--- config.mk ---
export PLATFORM = asap7
export DESIGN_NAME = operand_fetch
export DESIGN_NICKNAME = d
export VERILOG_FILES = /design/src/rtl/opfetch_pkg.sv /design/src/rtl/opfetch_bypass.sv /design/src/rtl/operand_fetch.sv
export SDC_FILE = /design/constraint.sdc
export NUM_CORES = 1
export LEC_CHECK = 0
export BUFFER_PORTS_ARGS = -buffer_cell BUFx2_ASAP7_75t_R
export CAP_MARGIN = 25
export CORE_ASPECT_RATIO = 0.7
export CORE_MARGIN = 1
export CORE_UTILIZATION = 25
export CORNER = BC
export DETAILED_ROUTE_END_ITERATION = 10
export PLACE_DENSITY_LB_ADDON = 0.1
export SETUP_SLACK_MARGIN = 5.0
export SYNTH_ARGS = -nofsm -noshare
export SYNTH_HDL_FRONTEND = slang
export SYNTH_SLANG_ARGS = --single-unit
export TNS_END_PERCENT = 5
--- constraint.sdc ---
# times in ps, capacitances in fF
create_clock -name clk_i -period 255 [get_ports clk_i]
set_input_delay 12.75 -clock clk_i [delete_from_list [all_inputs] [get_ports clk_i]]
set_output_delay 12.75 -clock clk_i [all_outputs]
set_load 1 [all_outputs]
--- src/rtl/opfetch_pkg.sv ---
// Shared types and constants for the operand fetch stage.
package opfetch_pkg;

  localparam int DATA_W_DEF = 32;
  localparam int ADDR_W_DEF = 5;

  localparam logic [4:0] REG_ZERO = 5'd0;

  typedef enum logic [1:0] {
    IDLE    = 2'd0,
    FETCH   = 2'd1,
    CAPTURE = 2'd2,
    VALID   = 2'd3
  } state_t;

endpackage

--- src/rtl/opfetch_bypass.sv ---
// Per-operand writeback snoop: pending copy, capture mux, stall refresh.
module opfetch_bypass
  import opfetch_pkg::*;
#(
  parameter int DATA_W = DATA_W_DEF,
  parameter int ADDR_W = ADDR_W_DEF
) (
  input  logic              clk_i,
  input  logic              rst_i,
  input  state_t            state_i,
  input  logic [ADDR_W-1:0] addr_i,
  input  logic [DATA_W-1:0] rf_rd_i,
  input  logic              wb_we_i,
  input  logic [ADDR_W-1:0] wb_addr_i,
  input  logic [DATA_W-1:0] wb_data_i,
  input  logic              ex_ready_i,
  output logic [DATA_W-1:0] op_o
);

  logic              is_zero;
  logic              hit;
  logic              pend_q;
  logic [DATA_W-1:0] pend_data_q;
  logic [DATA_W-1:0] op_q;
  logic [DATA_W-1:0] cap_val;

  assign is_zero = (addr_i == ADDR_W'(REG_ZERO));
  assign hit     = wb_we_i && (wb_addr_i == addr_i) && !is_zero;

  always_comb begin
    cap_val = rf_rd_i;
    if (is_zero)     cap_val = '0;
    else if (hit)    cap_val = wb_data_i;
    else if (pend_q) cap_val = pend_data_q;
  end

  always_ff @(posedge clk_i or posedge rst_i) begin
    if (rst_i) begin
      pend_q      <= 1'b0;
      pend_data_q <= '0;
      op_q        <= '0;
    end else begin
      unique case (state_i)
        FETCH: begin
          // RF hands back pre-write data for a write in this cycle
          if (hit) begin
            pend_q      <= 1'b1;
            pend_data_q <= wb_data_i;
          end
        end
        CAPTURE: op_q <= cap_val;
        VALID: begin
          if (ex_ready_i) pend_q <= 1'b0;
          else if (hit)   op_q   <= wb_data_i;
        end
        default: ;
      endcase
    end
  end

  assign op_o = op_q;

endmodule

--- src/rtl/operand_fetch.sv ---
// Operand fetch stage: RF read latency absorb + writeback bypass.
// Optional stall counter output under `OPFETCH_PERF_EN.
module operand_fetch
  import opfetch_pkg::*;
#(
  parameter int DATA_W = DATA_W_DEF,
  parameter int ADDR_W = ADDR_W_DEF
) (
  input  logic              clk_i,
  input  logic              rst_i,
  input  logic              dec_valid_i,
  output logic              dec_ready_o,
  input  logic [ADDR_W-1:0] dec_rs_i,
  input  logic [ADDR_W-1:0] dec_rt_i,
  input  logic [ADDR_W-1:0] dec_rd_i,
  input  logic              dec_we_i,
  output logic [ADDR_W-1:0] rf_addr1_o,
  output logic [ADDR_W-1:0] rf_addr2_o,
  input  logic [DATA_W-1:0] rf_rd1_i,
  input  logic [DATA_W-1:0] rf_rd2_i,
  input  logic              wb_we_i,
  input  logic [ADDR_W-1:0] wb_addr_i,
  input  logic [DATA_W-1:0] wb_data_i,
  output logic              ex_valid_o,
  input  logic              ex_ready_i,
  output logic [DATA_W-1:0] ex_op1_o,
  output logic [DATA_W-1:0] ex_op2_o,
  output logic [ADDR_W-1:0] ex_rd_o,
`ifdef OPFETCH_PERF_EN
  output logic [31:0]       perf_stall_cnt_o,
`endif
  output logic              ex_we_o
);

  state_t            state_q, state_d;
  logic [ADDR_W-1:0] rs_q, rt_q, rd_q;
  logic              we_q;
  logic              accept;

  assign dec_ready_o = (state_q == IDLE);
  assign accept      = dec_valid_i && dec_ready_o;
  assign ex_valid_o  = (state_q == VALID);

  always_comb begin
    state_d = state_q;
    unique case (state_q)
      IDLE:    if (accept) state_d = FETCH;
      FETCH:   state_d = CAPTURE;
      CAPTURE: state_d = VALID;
      VALID:   if (ex_ready_i) state_d = IDLE;
      default: state_d = IDLE;
    endcase
  end

  always_ff @(posedge clk_i or posedge rst_i) begin
    if (rst_i) begin
      state_q <= IDLE;
      rs_q    <= '0;
      rt_q    <= '0;
      rd_q    <= '0;
      we_q    <= 1'b0;
    end else begin
      state_q <= state_d;
      if (accept) begin
        rs_q <= dec_rs_i;
        rt_q <= dec_rt_i;
        rd_q <= dec_rd_i;
        we_q <= dec_we_i;
      end
    end
  end

  assign rf_addr1_o = rs_q;
  assign rf_addr2_o = rt_q;
  assign ex_rd_o    = rd_q;
  assign ex_we_o    = we_q;

  opfetch_bypass #(.DATA_W(DATA_W), .ADDR_W(ADDR_W)) u_byp1 (
    .clk_i      (clk_i),
    .rst_i      (rst_i),
    .state_i    (state_q),
    .addr_i     (rs_q),
    .rf_rd_i    (rf_rd1_i),
    .wb_we_i    (wb_we_i),
    .wb_addr_i  (wb_addr_i),
    .wb_data_i  (wb_data_i),
    .ex_ready_i (ex_ready_i),
    .op_o       (ex_op1_o)
  );

  opfetch_bypass #(.DATA_W(DATA_W), .ADDR_W(ADDR_W)) u_byp2 (
    .clk_i      (clk_i),
    .rst_i      (rst_i),
    .state_i    (state_q),
    .addr_i     (rt_q),
    .rf_rd_i    (rf_rd2_i),
    .wb_we_i    (wb_we_i),
    .wb_addr_i  (wb_addr_i),
    .wb_data_i  (wb_data_i),
    .ex_ready_i (ex_ready_i),
    .op_o       (ex_op2_o)
  );

`ifdef OPFETCH_PERF_EN
  logic [31:0] perf_q;

  always_ff @(posedge clk_i or posedge rst_i) begin
    if (rst_i) begin
      perf_q <= '0;
    end else if (ex_valid_o && !ex_ready_i && (perf_q != 32'hFFFF_FFFF)) begin
      perf_q <= perf_q + 32'd1;
    end
  end

  assign perf_stall_cnt_o = perf_q;
`endif

endmodule

--- asap7_excerpts/config.mk ---
# From asap7/config.mk (excerpt)
# The design's config.mk overrides what is set with ?=.
export DONT_USE_CELLS          = *x1p*_ASAP7* *xp*_ASAP7*
export DONT_USE_CELLS          += SDF* ICG*
export IO_PLACER_H             ?= M4
export IO_PLACER_V             ?= M5
export PLACE_DENSITY ?= 0.60
export MIN_ROUTING_LAYER       ?= M2
export MIN_CLK_ROUTING_LAYER   ?= M4
export MAX_ROUTING_LAYER       ?= M7
--- asap7_excerpts/tech.lef ---
# From asap7/lef/asap7_tech_1x_201209.lef (excerpt)
LAYER M1
  TYPE ROUTING ;
  DIRECTION VERTICAL ;
  PITCH 0.036 ;
  WIDTH 0.018 ;
END M1
LAYER M2
  TYPE ROUTING ;
  DIRECTION HORIZONTAL ;
  WIDTH 0.018 ;
  PITCH 0.045 0.036 ;
END M2
LAYER M3
  TYPE ROUTING ;
  DIRECTION VERTICAL ;
  PITCH 0.036 ;
  WIDTH 0.018 ;
END M3
LAYER M4
  TYPE ROUTING ;
  DIRECTION HORIZONTAL ;
  PITCH 0.048 ;
  WIDTH 0.024 ;
END M4
LAYER M5
  TYPE ROUTING ;
  DIRECTION VERTICAL ;
  PITCH 0.048 ;
  WIDTH 0.024 ;
END M5
LAYER M6
  TYPE ROUTING ;
  DIRECTION HORIZONTAL ;
  PITCH 0.064 ;
  WIDTH 0.032 ;
END M6
LAYER M7
  TYPE ROUTING ;
  DIRECTION VERTICAL ;
  PITCH 0.064 ;
  WIDTH 0.032 ;
  TYPE ROUTING ;
  DIRECTION VERTICAL ;
END M7
# From asap7/lef/asap7sc7p5t_28_R_1x_220121a.lef (excerpt)
SITE asap7sc7p5t
  CLASS CORE ;
  SIZE 0.054 BY 0.270 ;
END asap7sc7p5t
--- asap7_excerpts/setRC.tcl ---
# From asap7/setRC.tcl (excerpt)
# Resistance in kohm and capacitance in fF, per um of wire. Final timing uses extracted values instead.
set_layer_rc -layer M2 -resistance 4.62311E-02 -capacitance 1.84542E-01
set_layer_rc -layer M3 -resistance 3.63251E-02 -capacitance 1.53955E-01
set_layer_rc -layer M4 -resistance 2.03083E-02 -capacitance 1.89434E-01
set_layer_rc -layer M5 -resistance 1.93005E-02 -capacitance 1.71593E-01
set_layer_rc -layer M6 -resistance 1.18619E-02 -capacitance 1.76146E-01
set_layer_rc -layer M7 -resistance 1.25311E-02 -capacitance 1.47030E-01
set_wire_rc -signal -resistance 3.23151E-02 -capacitance 1.73323E-01
set_wire_rc -clock -resistance 5.13971E-02 -capacitance 1.44549E-01
--- asap7_excerpts/cells.lib ---
/* An excerpt, not the whole library; the values are those that the flow read. Cells: for some kinds
   of gate, the type with the most total area after synthesis of the first run. It also covers part
   of the worst setup path after synthesis of the first run. Delay tables are given for some arcs of
   that path, cut to the rows and columns near its slews and loads. Where several tables fit an
   arc's edges, the slowest sets its delay; tables that set no delay on this path are left out.
   Units and nominal conditions, the same in each file, are given once. Other cells, attributes and
   tables are omitted. */
/* asap7/lib/NLDM/asap7sc7p5t_AO_RVT_FF_nldm_211120.lib.gz */
library (asap7sc7p5t_AO_RVT_FF_nldm_211120) {
  delay_model : table_lookup;
  capacitive_load_unit (1,ff);
  leakage_power_unit : "1pW";
  time_unit : "1ps";
  voltage_unit : "1V";
  nom_temperature : 0;
  nom_voltage : 0.77;
  operating_conditions (PVT_0P77V_0C) {
    process : 1;
    temperature : 0;
    voltage : 0.77;
  }
  cell (AO21x1_ASAP7_75t_R) {
    area : 0.08748;
    leakage_power () {
      value : 82.0151;
    }
    pin (Y) {
      direction : output;
      function : "(A1 * A2) + (B)";
    }
    pin (A1) {
      direction : input;
      capacitance : 0.620008;
    }
    pin (A2) {
      direction : input;
      capacitance : 0.634173;
    }
    pin (B) {
      direction : input;
      capacitance : 0.634463;
    }
  }
}
/* asap7/lib/NLDM/asap7sc7p5t_INVBUF_RVT_FF_nldm_220122.lib.gz */
library (asap7sc7p5t_INVBUF_RVT_FF_nldm_211120) {
  lu_table_template (delay_template_7x7_x1) {
    variable_1 : input_net_transition;
    variable_2 : total_output_net_capacitance;
  }
  cell (BUFx12f_ASAP7_75t_R) {
    area : 0.26244;
    pin (Y) {
      direction : output;
      function : "A";
      timing () {
        related_pin : "A";
        timing_sense : positive_unate;
        timing_type : combinational;
        cell_fall (delay_template_7x7_x1) {
          index_1 ("10, 20");
          index_2 ("5.76, 11.52, 23.04");
          values ( \
            "13.8548, 15.603, 18.5397", \
            "16.8647, 18.6264, 21.5805" \
          );
        }
      }
    }
    pin (A) {
      direction : input;
      capacitance : 2.60175;
    }
  }
  cell (INVx1_ASAP7_75t_R) {
    area : 0.04374;
    leakage_power () {
      value : 32.6162;
    }
    pin (Y) {
      direction : output;
      function : "!A";
    }
    pin (A) {
      direction : input;
      capacitance : 0.683716;
    }
  }
}
/* asap7/lib/NLDM/asap7sc7p5t_OA_RVT_FF_nldm_211120.lib.gz */
library (asap7sc7p5t_OA_RVT_FF_nldm_211120) {
  lu_table_template (delay_template_7x7_x1) {
    variable_1 : input_net_transition;
    variable_2 : total_output_net_capacitance;
  }
  cell (OA21x2_ASAP7_75t_R) {
    area : 0.10206;
    leakage_power () {
      value : 118.393;
    }
    pin (Y) {
      direction : output;
      function : "(A1 * B) + (A2 * B)";
      timing () {
        related_pin : "B";
        timing_sense : positive_unate;
        timing_type : combinational;
        when : "(A1 * !A2)";
        cell_rise (delay_template_7x7_x1) {
          index_1 ("10, 20, 40");
          index_2 ("1.44, 2.88, 5.76");
          values ( \
            "17.1387, 19.688, 24.067", \
            "18.9316, 21.4773, 25.8598", \
            "21.713, 24.3251, 28.7729" \
          );
        }
      }
    }
    pin (A1) {
      direction : input;
      capacitance : 0.618357;
    }
    pin (A2) {
      direction : input;
      capacitance : 0.64849;
    }
    pin (B) {
      direction : input;
      capacitance : 0.636321;
    }
  }
}
/* asap7/lib/NLDM/asap7sc7p5t_SIMPLE_RVT_FF_nldm_211120.lib.gz */
library (asap7sc7p5t_SIMPLE_RVT_FF_nldm_250407) {
  lu_table_template (delay_template_7x7) {
    variable_1 : input_net_transition;
    variable_2 : total_output_net_capacitance;
  }
  cell (AND5x2_ASAP7_75t_R) {
    area : 0.2916;
    pin (Y) {
      direction : output;
      function : "(A * B * C * D * E)";
      timing () {
        related_pin : "E";
        timing_sense : positive_unate;
        timing_type : combinational;
        cell_fall (delay_template_7x7) {
          index_1 ("20, 40");
          index_2 ("5.76, 11.52");
          values ( \
            "31.6945, 39.0312", \
            "38.1972, 45.4829" \
          );
        }
      }
    }
    pin (A) {
      direction : input;
      capacitance : 1.08663;
    }
    pin (B) {
      direction : input;
      capacitance : 1.0386;
    }
    pin (C) {
      direction : input;
      capacitance : 1.07039;
    }
    pin (D) {
      direction : input;
      capacitance : 1.03709;
    }
    pin (E) {
      direction : input;
      capacitance : 1.02537;
    }
  }
  cell (NAND2x1_ASAP7_75t_R) {
    area : 0.08748;
    cell_leakage_power : 73.0228;
    leakage_power () {
      value : 73.0228;
    }
    pin (Y) {
      direction : output;
      function : "(!A) + (!B)";
      timing () {
        related_pin : "B";
        timing_sense : negative_unate;
        timing_type : combinational;
        cell_rise (delay_template_7x7) {
          index_1 ("5, 10, 20");
          index_2 ("0.72, 1.44, 2.88");
          values ( \
            "6.22961, 8.31209, 12.2772", \
            "7.80387, 9.91639, 13.8902", \
            "10.0462, 12.84, 17.2648" \
          );
        }
      }
    }
    pin (A) {
      direction : input;
      capacitance : 1.07898;
    }
    pin (B) {
      direction : input;
      capacitance : 1.08055;
    }
  }
  cell (OR4x1_ASAP7_75t_R) {
    area : 0.10206;
    pin (Y) {
      direction : output;
      function : "(A) + (B) + (C) + (D)";
      timing () {
        related_pin : "A";
        timing_sense : positive_unate;
        timing_type : combinational;
        cell_fall (delay_template_7x7) {
          index_1 ("10, 20");
          index_2 ("0.72, 1.44");
          values ( \
            "22.7491, 25.6279", \
            "25.4538, 28.3186" \
          );
        }
      }
      timing () {
        related_pin : "B";
        timing_sense : positive_unate;
        timing_type : combinational;
        cell_fall (delay_template_7x7) {
          index_1 ("10, 20");
          index_2 ("0.72, 1.44");
          values ( \
            "24.6858, 27.5613", \
            "26.8262, 29.6945" \
          );
        }
      }
    }
    pin (A) {
      direction : input;
      capacitance : 0.65693;
    }
    pin (B) {
      direction : input;
      capacitance : 0.613645;
    }
    pin (C) {
      direction : input;
      capacitance : 0.612334;
    }
    pin (D) {
      direction : input;
      capacitance : 0.630443;
    }
  }
}
/* asap7/lib/NLDM/asap7sc7p5t_SEQ_RVT_FF_nldm_220123.lib */
library (asap7sc7p5t_SEQ_RVT_FF_nldm_220123) {
  lu_table_template (delay_template_7x7) {
    variable_1 : input_net_transition;
    variable_2 : total_output_net_capacitance;
  }
  cell (DFFASRHQNx1_ASAP7_75t_R) {
    area : 0.37908;
    leakage_power () {
      value : 190.671;
    }
    pin (QN) {
      direction : output;
      function : "IQN";
      timing () {
        related_pin : "CLK";
        timing_sense : non_unate;
        timing_type : rising_edge;
        cell_fall (delay_template_7x7) {
          index_1 ("5, 10");
          index_2 ("1.44, 2.88, 5.76, 11.52");
          values ( \
            "40.4407, 46.7566, 56.3899, 71.9257", \
            "41.9779, 48.2945, 57.9249, 73.4601" \
          );
        }
      }
    }
    pin (CLK) {
      direction : input;
      capacitance : 0.503152;
    }
    pin (D) {
      direction : input;
      capacitance : 0.623429;
    }
    pin (RESETN) {
      direction : input;
      capacitance : 0.802909;
    }
    pin (SETN) {
      direction : input;
      capacitance : 1.16446;
    }
    ff (IQN,IQNN) {
      clear : "!SETN";
      clocked_on : "CLK";
      next_state : "!D";
      preset : "!RESETN";
    }
  }
}
# Cells and area after synthesis of the first run, for the excerpt's cell types
# synth_cells_by_type
cell	count	area_um2
DFFASRHQNx1	148	56.104
OA21x2	119	12.145
AO21x1	132	11.547
NAND2x1	114	9.973
INVx1	101	4.418
OR4x1	18	1.837
BUFx12f	5	1.312
AND5x2	1	0.292
other types (25)	311	33.213
all cells	949	130.841

# Cell delays on the worst setup path before layout of the first run
# OpenSTA, ideal clock, no wires.
# synth_path_start
path_type	register -> register
launch_clock_arrival_ps	0.0
# synth_path_arcs
cell	arc	edge_in_out	input_slew_ps	fanout	output_load_fF	cell_delay_ps
DFFASRHQNx1	CLK->QN	rise->fall	0.0	5	4.57	50.9
AND5x2	E->Y	fall->fall	34.8	4	3.71	33.9
OR4x1	B->Y	fall->fall	13.9	2	1.35	28.0
BUFx3	A->Y	fall->fall	13.2	10	6.18	19.4
OR4x1	A->Y	fall->fall	13.5	1	1.33	26.1
BUFx6f	A->Y	fall->fall	13.1	10	13.68	19.6
BUFx12f	A->Y	fall->fall	15.1	10	10.81	16.9
NAND2x1	B->Y	fall->rise	9.2	1	0.64	7.3
OA21x2	B->Y	rise->rise	13.0	1	0.62	16.2
# synth_path_end
arrival_time_ps	218.4
required_ps	240.4
slack_ps	21.9

==> metrics.yaml, run 1 <==
run_status:
  outcome: "complete, no violations"
timing:
  tightest_slew_ps: 125.9
  fin_skew_ps: 5.447
  final-setup-viol-count: 0
  hold_viol: 0
  tns_ps: 0
  relSlewSlack_pct: 60.66
  fmax_mhz: 3998
  grt_setup_unrepaired: "true"
  drv_slew: 0
  timing.final.crit_share_pct: 98.10
  layout_min_cycle_time_ps: 250.2
final_layout:
  num-fill-cells: 2744
  utilization_pct: 34.29
  final_nets: 1612
  design_area_um2: 176.7
  final_cells: 1677
  area_growth_pct: 35.08
  drive_above_1_share_pct: 45.24
  insertedDiodeCount: 0
place:
  dp_cells: 1440
  place_hpwl_um: 3186
  place_area_um2: 154.7
  portBuffers: 203
  routabilityCongestion: 0.5522
clocking:
  cts_sinks: 148
  h-tree-depth: 4
  clk_pin_slew_ps: 10
  clockBufferDepth: 2
  cts_resized: 0
  root_buffer: "BUFx8"
  cts_made_buffers: 17
  cts_tree: "built"
  clkLatencyLatePin_ps: 62
synthesis:
  synthTopCellsByArea: "DFFASRHQNx1 43%, OA21x2 9.3%, AO21x1 8.8%"
  synth_flop_cell: "DFFASRHQNx1"
  yosysTopAreaCellShare_pct: 42.88
  yosysMostFrequentCell: "DFFASRHQNx1"
  synth_common_cells: "148 x DFFASRHQNx1, 132 x AO21x1, 119 x OA21x2"
  async_reset_ff_share_pct: 100.0
  avgSynthCellArea_um2: 0.1379
  syn_inst: 949
  ys_seq_area_share_pct: 42.88
  ys_types: 33
  ys_seq_elements: 148
  ys_warn_count: 1
  mappedNetlistArea_um2: 130.8
  synth_area_leader_cell: "DFFASRHQNx1"
drt:
  routedWlPerCell_um: 2.750
  drt-m2-wl_um: 2132
  detail-route-antenna-nets: 0
  num_vias: 11780
  wl_m4_um: 402
  dr_wl_m3_um: 1950
  drt_iter0_drc: 264
  vias_per_cell: 7.025
  first_pass_iters: 5
  drc: 0
  top_layer: "M5"
  finalWirelength_um: 4612
min_path:
  hold_path.class: "in2reg"
  whs_path_depth: 4
global_route:
  grt_start_max_net_pins: 66
  grt_pass1_vias: 10830
  grt_pass1_wl_um: 6692
  grtUsageTotal_pct: 8.922
  grt_overflow: 0
worst_setup_path:
  critPathArrivalTime_ps: 295
  worstSetupStartpointType: "flop"
  crit_type: "reg2reg"
  critPathRequiredTime_ps: 300
  endpoint_kind: "flop"
  cp_max_fo: 27
  ff2ff_path_depth: 6
floorplan:
  dieArea_um2: 620.3
  die_y_um: 21.14
  core_um2: 515.4
  fp-row-count: 70
  io-pin-count: 204
  die_x_um: 29.34
  start_util_pct: 25.39
pwr:
  peakVddDrop_uv: 9450
  powerDensity_nw_per_um2: 36550
  leakagePower_uw: 0.08975
  power_uw: 6460
run:
  drv_cap: 0
worst paths after layout:
check / slack (ps) / end / from
max in group asynchronous: 175 / u_byp2.pend_data_q[30] / rst_i
setup reg to reg: 5 / u_byp1.pend_data_q[31] / rf_addr1_o[4]
setup / recovery: 5 / u_byp1.pend_data_q[31] / rf_addr1_o[4]
min in group asynchronous: 7 / u_byp1.pend_data_q[30] / rst_i
hold / removal: 2 / u_byp1.pend_data_q[22] / wb_data_i[22]
hold reg to reg: 39 / u_byp1.op_o[21] / u_byp1.op_o[21]
final cells by class:
| class | count | area [µm²] | share of cell area, % |
|---|---|---|---|
| clock buffer | 23 | 6.269 | 3.547 |
| clock inverter | 7 | 0.5686 | 0.3217 |
| inverter | 101 | 4.447 | 2.516 |
| multi-input combinational | 619 | 63.10 | 35.70 |
| sequential | 148 | 56.10 | 31.74 |
| tap | 176 | 5.132 | 2.904 |
| tie | 148 | 6.474 | 3.663 |
| timing repair buffer | 455 | 34.64 | 19.60 |
layer usage:
metal,global-route usage [%],vias to the layer above
M7,0,-
M6,0,0
M5,2.007,0
M4,3.256,141
M3,15.42,633
M2,23.33,6761
M1,-,4246
sequential cells by signal, summed over array words and instances (netlist names):
name,count
u_byp1.op_o,32
u_byp1.pend_data_q,32
u_byp2.op_o,32
u_byp2.pend_data_q,32
ex_rd_o,5
rf_addr1_o,5
rf_addr2_o,5
state_q,2
ex_we_o,1
u_byp1.pend_q,1
u_byp2.pend_q,1
cells by family after synthesis:
family,synth area share [%]
buf+inv,8.881
simple gates,14.92
xor+xnor,0.4903
other cells,0.03343
compound gates,32.79
flops,42.88
what timing repair did:
item / in CTS / in global routing
pin swaps: 1 / 0
hold buffers: 203 / 0
endpoints found under the setup margin: 2 / 32
setup buffers: 2 / 2
endpoints found under the hold margin: 177 / 0
placed cells by master, fill, tap and decap left out, drive strengths merged:
master	instances
NOR3	1
NOR2	48
XNOR2	2
OR3	6
AND2	12
AOI21	7
OR5	4
AOI22	5
OA21	119
DFFASRHQN	148
INV	108
OA211	32
AO22	1
AO32	37
BUF	478
TIEHI	148
OR2	5
XOR2	2
OAI21	33
AND4	4
AO21	132
OAI22	4
OR4	18
OA221	6
AND5	2
NAND2	114
AO221	15
OA22	10
per-stage QoR:
| stage | hold slack [ps] | worst slack, ps |
|---|---|---|
| floorplan | 17.63 | 21.91 |
| global placement | 29.14 | 12.32 |
| detailed placement | 29.29 | 10.13 |
| CTS | 0.03758 | 6.927 |
| global route | 0.06972 | 1.235 |
| finish | 2.125 | 4.844 |
power breakdown:
group	internal [µW]	total [µW]	switching [µW]	leakage [µW]
Clock	711	1130	418	0.00663
Combinational	1790	3490	1700	0.0649
Sequential	1560	1840	283	0.0182
Total	4060	6460	2400	0.0898
critical path, cell delays in order, from the launching register on:
cell and delay [ps]:
DFFASRHQNx1 50, AND5x1 30, OR5x1 48, OR3x2 36, BUFx6f 21, NAND2x1 16, OA21x2 17
Note: power is estimated with default switching activity, not from simulation.
==> run 2: changes to the inputs <==
--- a/config.mk
+++ b/config.mk
@@ -13,7 +13,7 @@
 export CORNER = BC
 export DETAILED_ROUTE_END_ITERATION = 10
 export PLACE_DENSITY_LB_ADDON = 0.1
-export SETUP_SLACK_MARGIN = 5.0
+export SETUP_SLACK_MARGIN = 40.0
 export SYNTH_ARGS = -nofsm -noshare
 export SYNTH_HDL_FRONTEND = slang
 export SYNTH_SLANG_ARGS = --single-unit
==> run 2 against run 1 <==
Net effect:
- count of clock-buffer cells in the layout unchanged
- sequential cell count stayed put
- cell area increased by 2.9%
- first-iteration DRC count increased by 13%
- clock power about the same
- final cell count grew 2.3%
- sequential share of layout area fell by 0.89 points
- wire length rose by 4.5%
- combinational power rose by 3%
- maximum frequency increased by 6.3%
- sequential power hardly changed
- critical path type unchanged
- highest routed layer unchanged
==> metrics.yaml, run 2 (synthesized netlist as in run 1, its figures left out) <==
run_status:
  outcome: "complete, no violations"
floorplan:
  core_um2: 515.4
  fp-row-count: 70
  start_util_pct: 25.39
  dieArea_um2: 620.3
  die_x_um: 29.34
  io-pin-count: 204
  die_y_um: 21.14
run:
  drv_cap: 0
worst_setup_path:
  cp_slowest_cell: "DFFASRHQNx1"
  worstSetupStartpointType: "flop"
  crit_type: "reg2reg"
  ff2ff_path_depth: 7
  cp_max_fo: 7
  path_cells: "XNOR2x2 > OR4x2 > OR3x2 > BUFx6f > BUFx12f > NAND2x2 > OA21x2"
  path_depth: 7
  rrSetupSlack_ps: 20
  crit_path_end: "u_byp1.pend_data_q[31]"
  critPathRequiredTime_ps: 300
  startpoint: "rf_addr1_o[2]"
  r2r-end: "u_byp1.pend_data_q[31]"
  critPathArrivalTime_ps: 280
  crit_buf_inv: 2
  path_delay_family: "simple AND/OR/NAND/NOR gates"
  slowest_delay_ps: 49
  r2r-start: "rf_addr1_o[2]"
  endpoint_kind: "flop"
global_route:
  grt_overflow: 0
  grt_pass1_wl_um: 6942
  grt_pass1_vias: 11120
  grtUsageTotal_pct: 9.290
  grt_start_max_net_pins: 66
clocking:
  clk_pin_slew_ps: 12
  cts_tree: "built"
  cts_sinks: 148
  clockBufferDepth: 2
  root_buffer: "BUFx8"
  h-tree-depth: 4
  cts_made_buffers: 17
  clkLatencyLatePin_ps: 62
min_path:
  whs_path_depth: 6
  hold_path.class: "in2reg"
final_layout:
  drive_above_1_share_pct: 47.11
  area_growth_pct: 38.99
  insertedDiodeCount: 0
  final_nets: 1650
  utilization_pct: 35.28
  num-fill-cells: 2750
  final_common_cell: "BUFx2"
  final_cell_mix: "407 x BUFx2, 148 x DFFASRHQNx1, 148 x TIEHIx1"
pwr:
  leakagePower_uw: 0.09709
  power.net_switching_uw: 2442
  seq_power_share_pct: 28.1
  powerDensity_nw_per_um2: 36040
  switching_share_pct: 37.26
  peakVddDrop_uv: 10420
  comb_power_share_pct: 54.6
  p_clk_share_pct: 17.3
  intPower_uw: 4112
place:
  portBuffers: 203
  routabilityCongestion: 0.5522
  place_hpwl_um: 3186
drt:
  first_pass_iters: 4
  num_vias: 12100
  vias_per_cell: 7.058
  drc: 0
  detail-route-antenna-nets: 0
  finalWirelength_um: 4819
  routedWlPerCell_um: 2.810
  drt_iter0_drc: 298
timing:
  tns_ps: 0
  layout_min_cycle_time_ps: 235.4
  hold_viol: 0
  relSlewSlack_pct: 59.09
  fmax_mhz: 4247
  fin_hold_ws_ps: 1.974
  grt_setup_unrepaired: "true"
  timing.final.crit_share_pct: 92.33
  fin_skew_ps: 5.595
  final-setup-viol-count: 0
  tightest_slew_ps: 130.9
  drv_slew: 0
-- run 2: metrics by stage --
stage                     cell area [µm²]  setup slack (ps)  total power [µW]  cells
final                               181.9             19.56              6554   1715
after global routing                181.9             15.18              6787   1715
after CTS                           180.9             22.20              6531   1706
after detailed placement            154.7             10.13              5209   1440
after global placement              154.7             12.32              5206   1440
after floorplan                     137.3             21.91              4486   1096
-- run 2: worst min path at each step --
| stage | start | endpoint | slack, ps |
|---|---|---|---|
| finish | rf_rd2_i[7] | u_byp2.op_o[7] | 2 |
| global route | rf_rd2_i[7] | u_byp2.op_o[7] | 0.07 |
| CTS | rf_rd1_i[1] | u_byp1.op_o[1] | 0.04 |
| detailed placement | dec_rt_i[1] | rf_addr2_o[1] | 29 |
| global placement | dec_rd_i[2] | ex_rd_o[2] | 29 |
| floorplan | dec_rd_i[0] | ex_rd_o[0] | 18 |
-- run 2: timing repair --
| action | CTS | global route |
|---|---|---|
| hold buffers | 201 | 0 |
| gates resized for setup | 30 | 3 |
| endpoints found under the hold margin | 177 | 0 |
| setup buffers | 27 | 7 |
| cloned | 8 | 2 |
| setup endpoints to repair | 128 | 133 |
| pin swaps | 14 | 5 |
-- run 2: cell type report --
class                   instances  area (µm²)  area share, %
flip-flops and latches        148       56.10          30.85
tie cells                     148       6.474          3.560
well taps                     176       5.132          2.822
repair buffers                492       38.94          21.41
clock inverters                 7      0.5686         0.3127
inverters                     101       4.447          2.445
multi-input cells             620       63.92          35.15
clock buffers                  23       6.269          3.447
-- run 2: layer usage --
layer | wire (µm) | global-route usage [%]
M2 | 2222 | 24.17
M3 | 2069 | 16.37
M4 | 396 | 3.188
M5 | 130 | 2.020
M6 | 0 | 0
M7 | 0 | 0
-- run 2: worst reg2reg max path: cells and delay by family (launching register included) --
| kind | cells | stage delay (ps) |
|---|---|---|
| xor+xnor | 1 | 30 |
| compound gates | 1 | 16 |
| flops | 1 | 49 |
| simple gates | 3 | 91 |
| buf+inv | 2 | 34 |
-- run 2: power groups by stage --
stage	Clock, µW	Sequential [µW]	Combinational [µW]
detailed placement	0	1860	3350
CTS	1150	1850	3530
finish	1130	1840	3580
floorplan	0	1840	2650
global placement	0	1860	3340
global route	1180	1870	3740
==> run 3: changes to the inputs <==
--- a/config.mk
+++ b/config.mk
@@ -7,6 +7,8 @@
 export LEC_CHECK = 0
 export BUFFER_PORTS_ARGS = -buffer_cell BUFx2_ASAP7_75t_R
 export CAP_MARGIN = 25
+export CELL_PAD_IN_SITES_DETAIL_PLACEMENT = 1
+export CELL_PAD_IN_SITES_GLOBAL_PLACEMENT = 1
 export CORE_ASPECT_RATIO = 0.7
 export CORE_MARGIN = 1
 export CORE_UTILIZATION = 25
@@ -17,4 +19,4 @@
 export SYNTH_ARGS = -nofsm -noshare
 export SYNTH_HDL_FRONTEND = slang
 export SYNTH_SLANG_ARGS = --single-unit
-export TNS_END_PERCENT = 5
+export TNS_END_PERCENT = 1
==> run 3 against run 2 <==
Net effect:
- non-clock buffer count is 12 lower
- utilization fell by 0.076 points
- critical path type unchanged
- clock power increased by 7%
- register-to-register slack is essentially flat
- largest cell class unchanged
- clock skew increased by 1.3 ps
- die area is the same
- count of clock-buffer cells in the layout grew 1
- via count is 0.35% lower
==> metrics.yaml, run 3 (synthesized netlist as in run 1, its figures left out) <==
pwr:
  leakagePower_uw: 0.09650
  powerDensity_nw_per_um2: 36780
  peakVddDrop_uv: 8747
clocking:
  h-tree-depth: 4
  clkLatencyLatePin_ps: 63
  root_buffer: "BUFx8"
  clockBufferDepth: 2
  cts_made_buffers: 17
  clk_pin_slew_ps: 11
  cts_tree: "built"
  cts_sinks: 148
drt:
  detail-route-antenna-nets: 0
  drc: 0
  finalWirelength_um: 4886
  drt_iter0_drc: 230
  num_vias: 12060
  vias_per_cell: 7.074
  routedWlPerCell_um: 2.866
  first_pass_iters: 4
worst_setup_path:
  worstSetupStartpointType: "flop"
  critPathArrivalTime_ps: 282
  crit_path_end: "u_byp1.op_o[15]"
  rrSetupSlack_ps: 19
  critPathRequiredTime_ps: 302
  crit_type: "reg2reg"
  r2r-end: "u_byp1.op_o[15]"
  endpoint_kind: "flop"
  r2r-start: "rf_addr1_o[0]"
  startpoint: "rf_addr1_o[0]"
  cp_max_fo: 14
  ff2ff_path_depth: 8
run:
  drv_cap: 0
timing:
  setup_ws_ps: 19.31
  grt_setup_unrepaired: "true"
  layout_min_cycle_time_ps: 235.7
  hold_viol: 0
  tns_ps: 0
  fin_skew_ps: 6.918
  relSlewSlack_pct: 56.33
  fmax_mhz: 4243
  tightest_slew_ps: 139.7
  drv_slew: 0
  final-setup-viol-count: 0
  timing.final.crit_share_pct: 92.43
place:
  routabilityCongestion: 0.5651
  place_ws_ps: 8.505
  place_hpwl_um: 3263
  portBuffers: 203
floorplan:
  die_y_um: 21.14
  fp-row-count: 70
  dieArea_um2: 620.3
  die_x_um: 29.34
  io-pin-count: 204
  core_um2: 515.4
  start_util_pct: 25.39
global_route:
  grtUsageTotal_pct: 9.485
  use_m4_pct: 2.910
  grt_overflow: 0
  grt_pass1_wl_um: 7060
  grt_pass1_vias: 11210
  use_m2_pct: 24.65
  grt_start_max_net_pins: 49
  m3_usage_pct: 16.97
  busiest_layer: "M2"
min_path:
  hold_start: "wb_data_i[1]"
  hold_path.class: "in2reg"
final_layout:
  final_cell_mix: "408 x BUFx2, 148 x DFFASRHQNx1, 148 x TIEHIx1"
  area_growth_pct: 38.69
  final_nets: 1638
  drive_above_1_share_pct: 46.70
  insertedDiodeCount: 0
  final_common_cell: "BUFx2"
run_status:
  outcome: "complete, no violations"
[run 3: changes by cell type in the layout (fill, tap and decap cells not counted), moves of 3 or more]
| cell | previous run | this run |
|---|---|---|
| BUFx3 | 56 | 47 |
| BUFx6f | 20 | 16 |
| BUFx12 | 2 | 5 |
| INVx3 | 5 | 2 |
[run 3: through the flow]
stage               hold slack [ps]  power [µW]  instance area (µm²)  utilization [%]  std cells
global placement              22.96        5224                154.9            30.05       1441
finish                        3.634        6674                181.5            35.21       1705
floorplan                     17.63        4486                137.3                -       1096
CTS                          0.5492        6713                181.3            35.19       1704
global route                  1.401        6930                181.5            35.21       1705
detailed placement            21.99        5233                154.9            30.05       1441
[run 3: worst max-delay path, stage by stage, from the launching register on]
cell and delay [ps]:
DFFASRHQNx1 52, AO22x2 31, OR4x1 32, BUFx3 19, BUFx12f 16, NOR2x2 14, BUFx6f 17, OA221x2 16
OA22x2 16
[run 3: where the power goes]
group	switching [µW]	internal (µW)	total, µW
registers	296	1560	1850
logic	1740	1870	3610
clock network	437	772	1210
[run 3: what timing repair did]
| action | in CTS | in global routing |
|---|---|---|
| hold buffers | 203 | 0 |
| pin swaps | 18 | 4 |
| setup buffers | 21 | 1 |
| hold endpoints to repair | 223 | 0 |
| setup endpoints to repair | 128 | 131 |
| gates resized for setup | 27 | 1 |
| cloned | 7 | 0 |
[run 3: how the worst min path moves through the flow]
| stage | cells after the start | to | slack (ps) |
|---|---|---|---|
| 2_1_floorplan | 1 | ex_rd_o[0] | 18 |
| 3_3_place_gp | 2 | u_byp2.pend_data_q[14] | 23 |
| 3_5_place_dp | 2 | u_byp2.pend_data_q[14] | 22 |
| 4_1_cts | 4 | u_byp1.pend_data_q[1] | 0.5 |
| 5_1_grt | 4 | u_byp1.pend_data_q[22] | 1 |
| 6_report | 4 | u_byp1.pend_data_q[1] | 4 |
[run 3: layout make-up]
| type | count | area [µm²] |
|---|---|---|
| Tie cell | 148 | 6.474 |
| Multi-Input combinational cell | 620 | 63.95 |
| Clock buffer | 24 | 6.721 |
| Tap cell | 176 | 5.132 |
| Fill cell | 3196 | 333.9 |
| Sequential cell | 148 | 56.10 |
| Inverter | 101 | 4.447 |
| Clock inverter | 8 | 0.7290 |
| Timing Repair Buffer | 480 | 37.91 |
[run 3: routing by layer]
metal | routed length [µm] | share of wire (%)
M7 | 0 | 0
M6 | 0 | 0
M5 | 140 | 2.9
M4 | 393 | 8.0
M3 | 2135 | 44
M2 | 2217 | 45
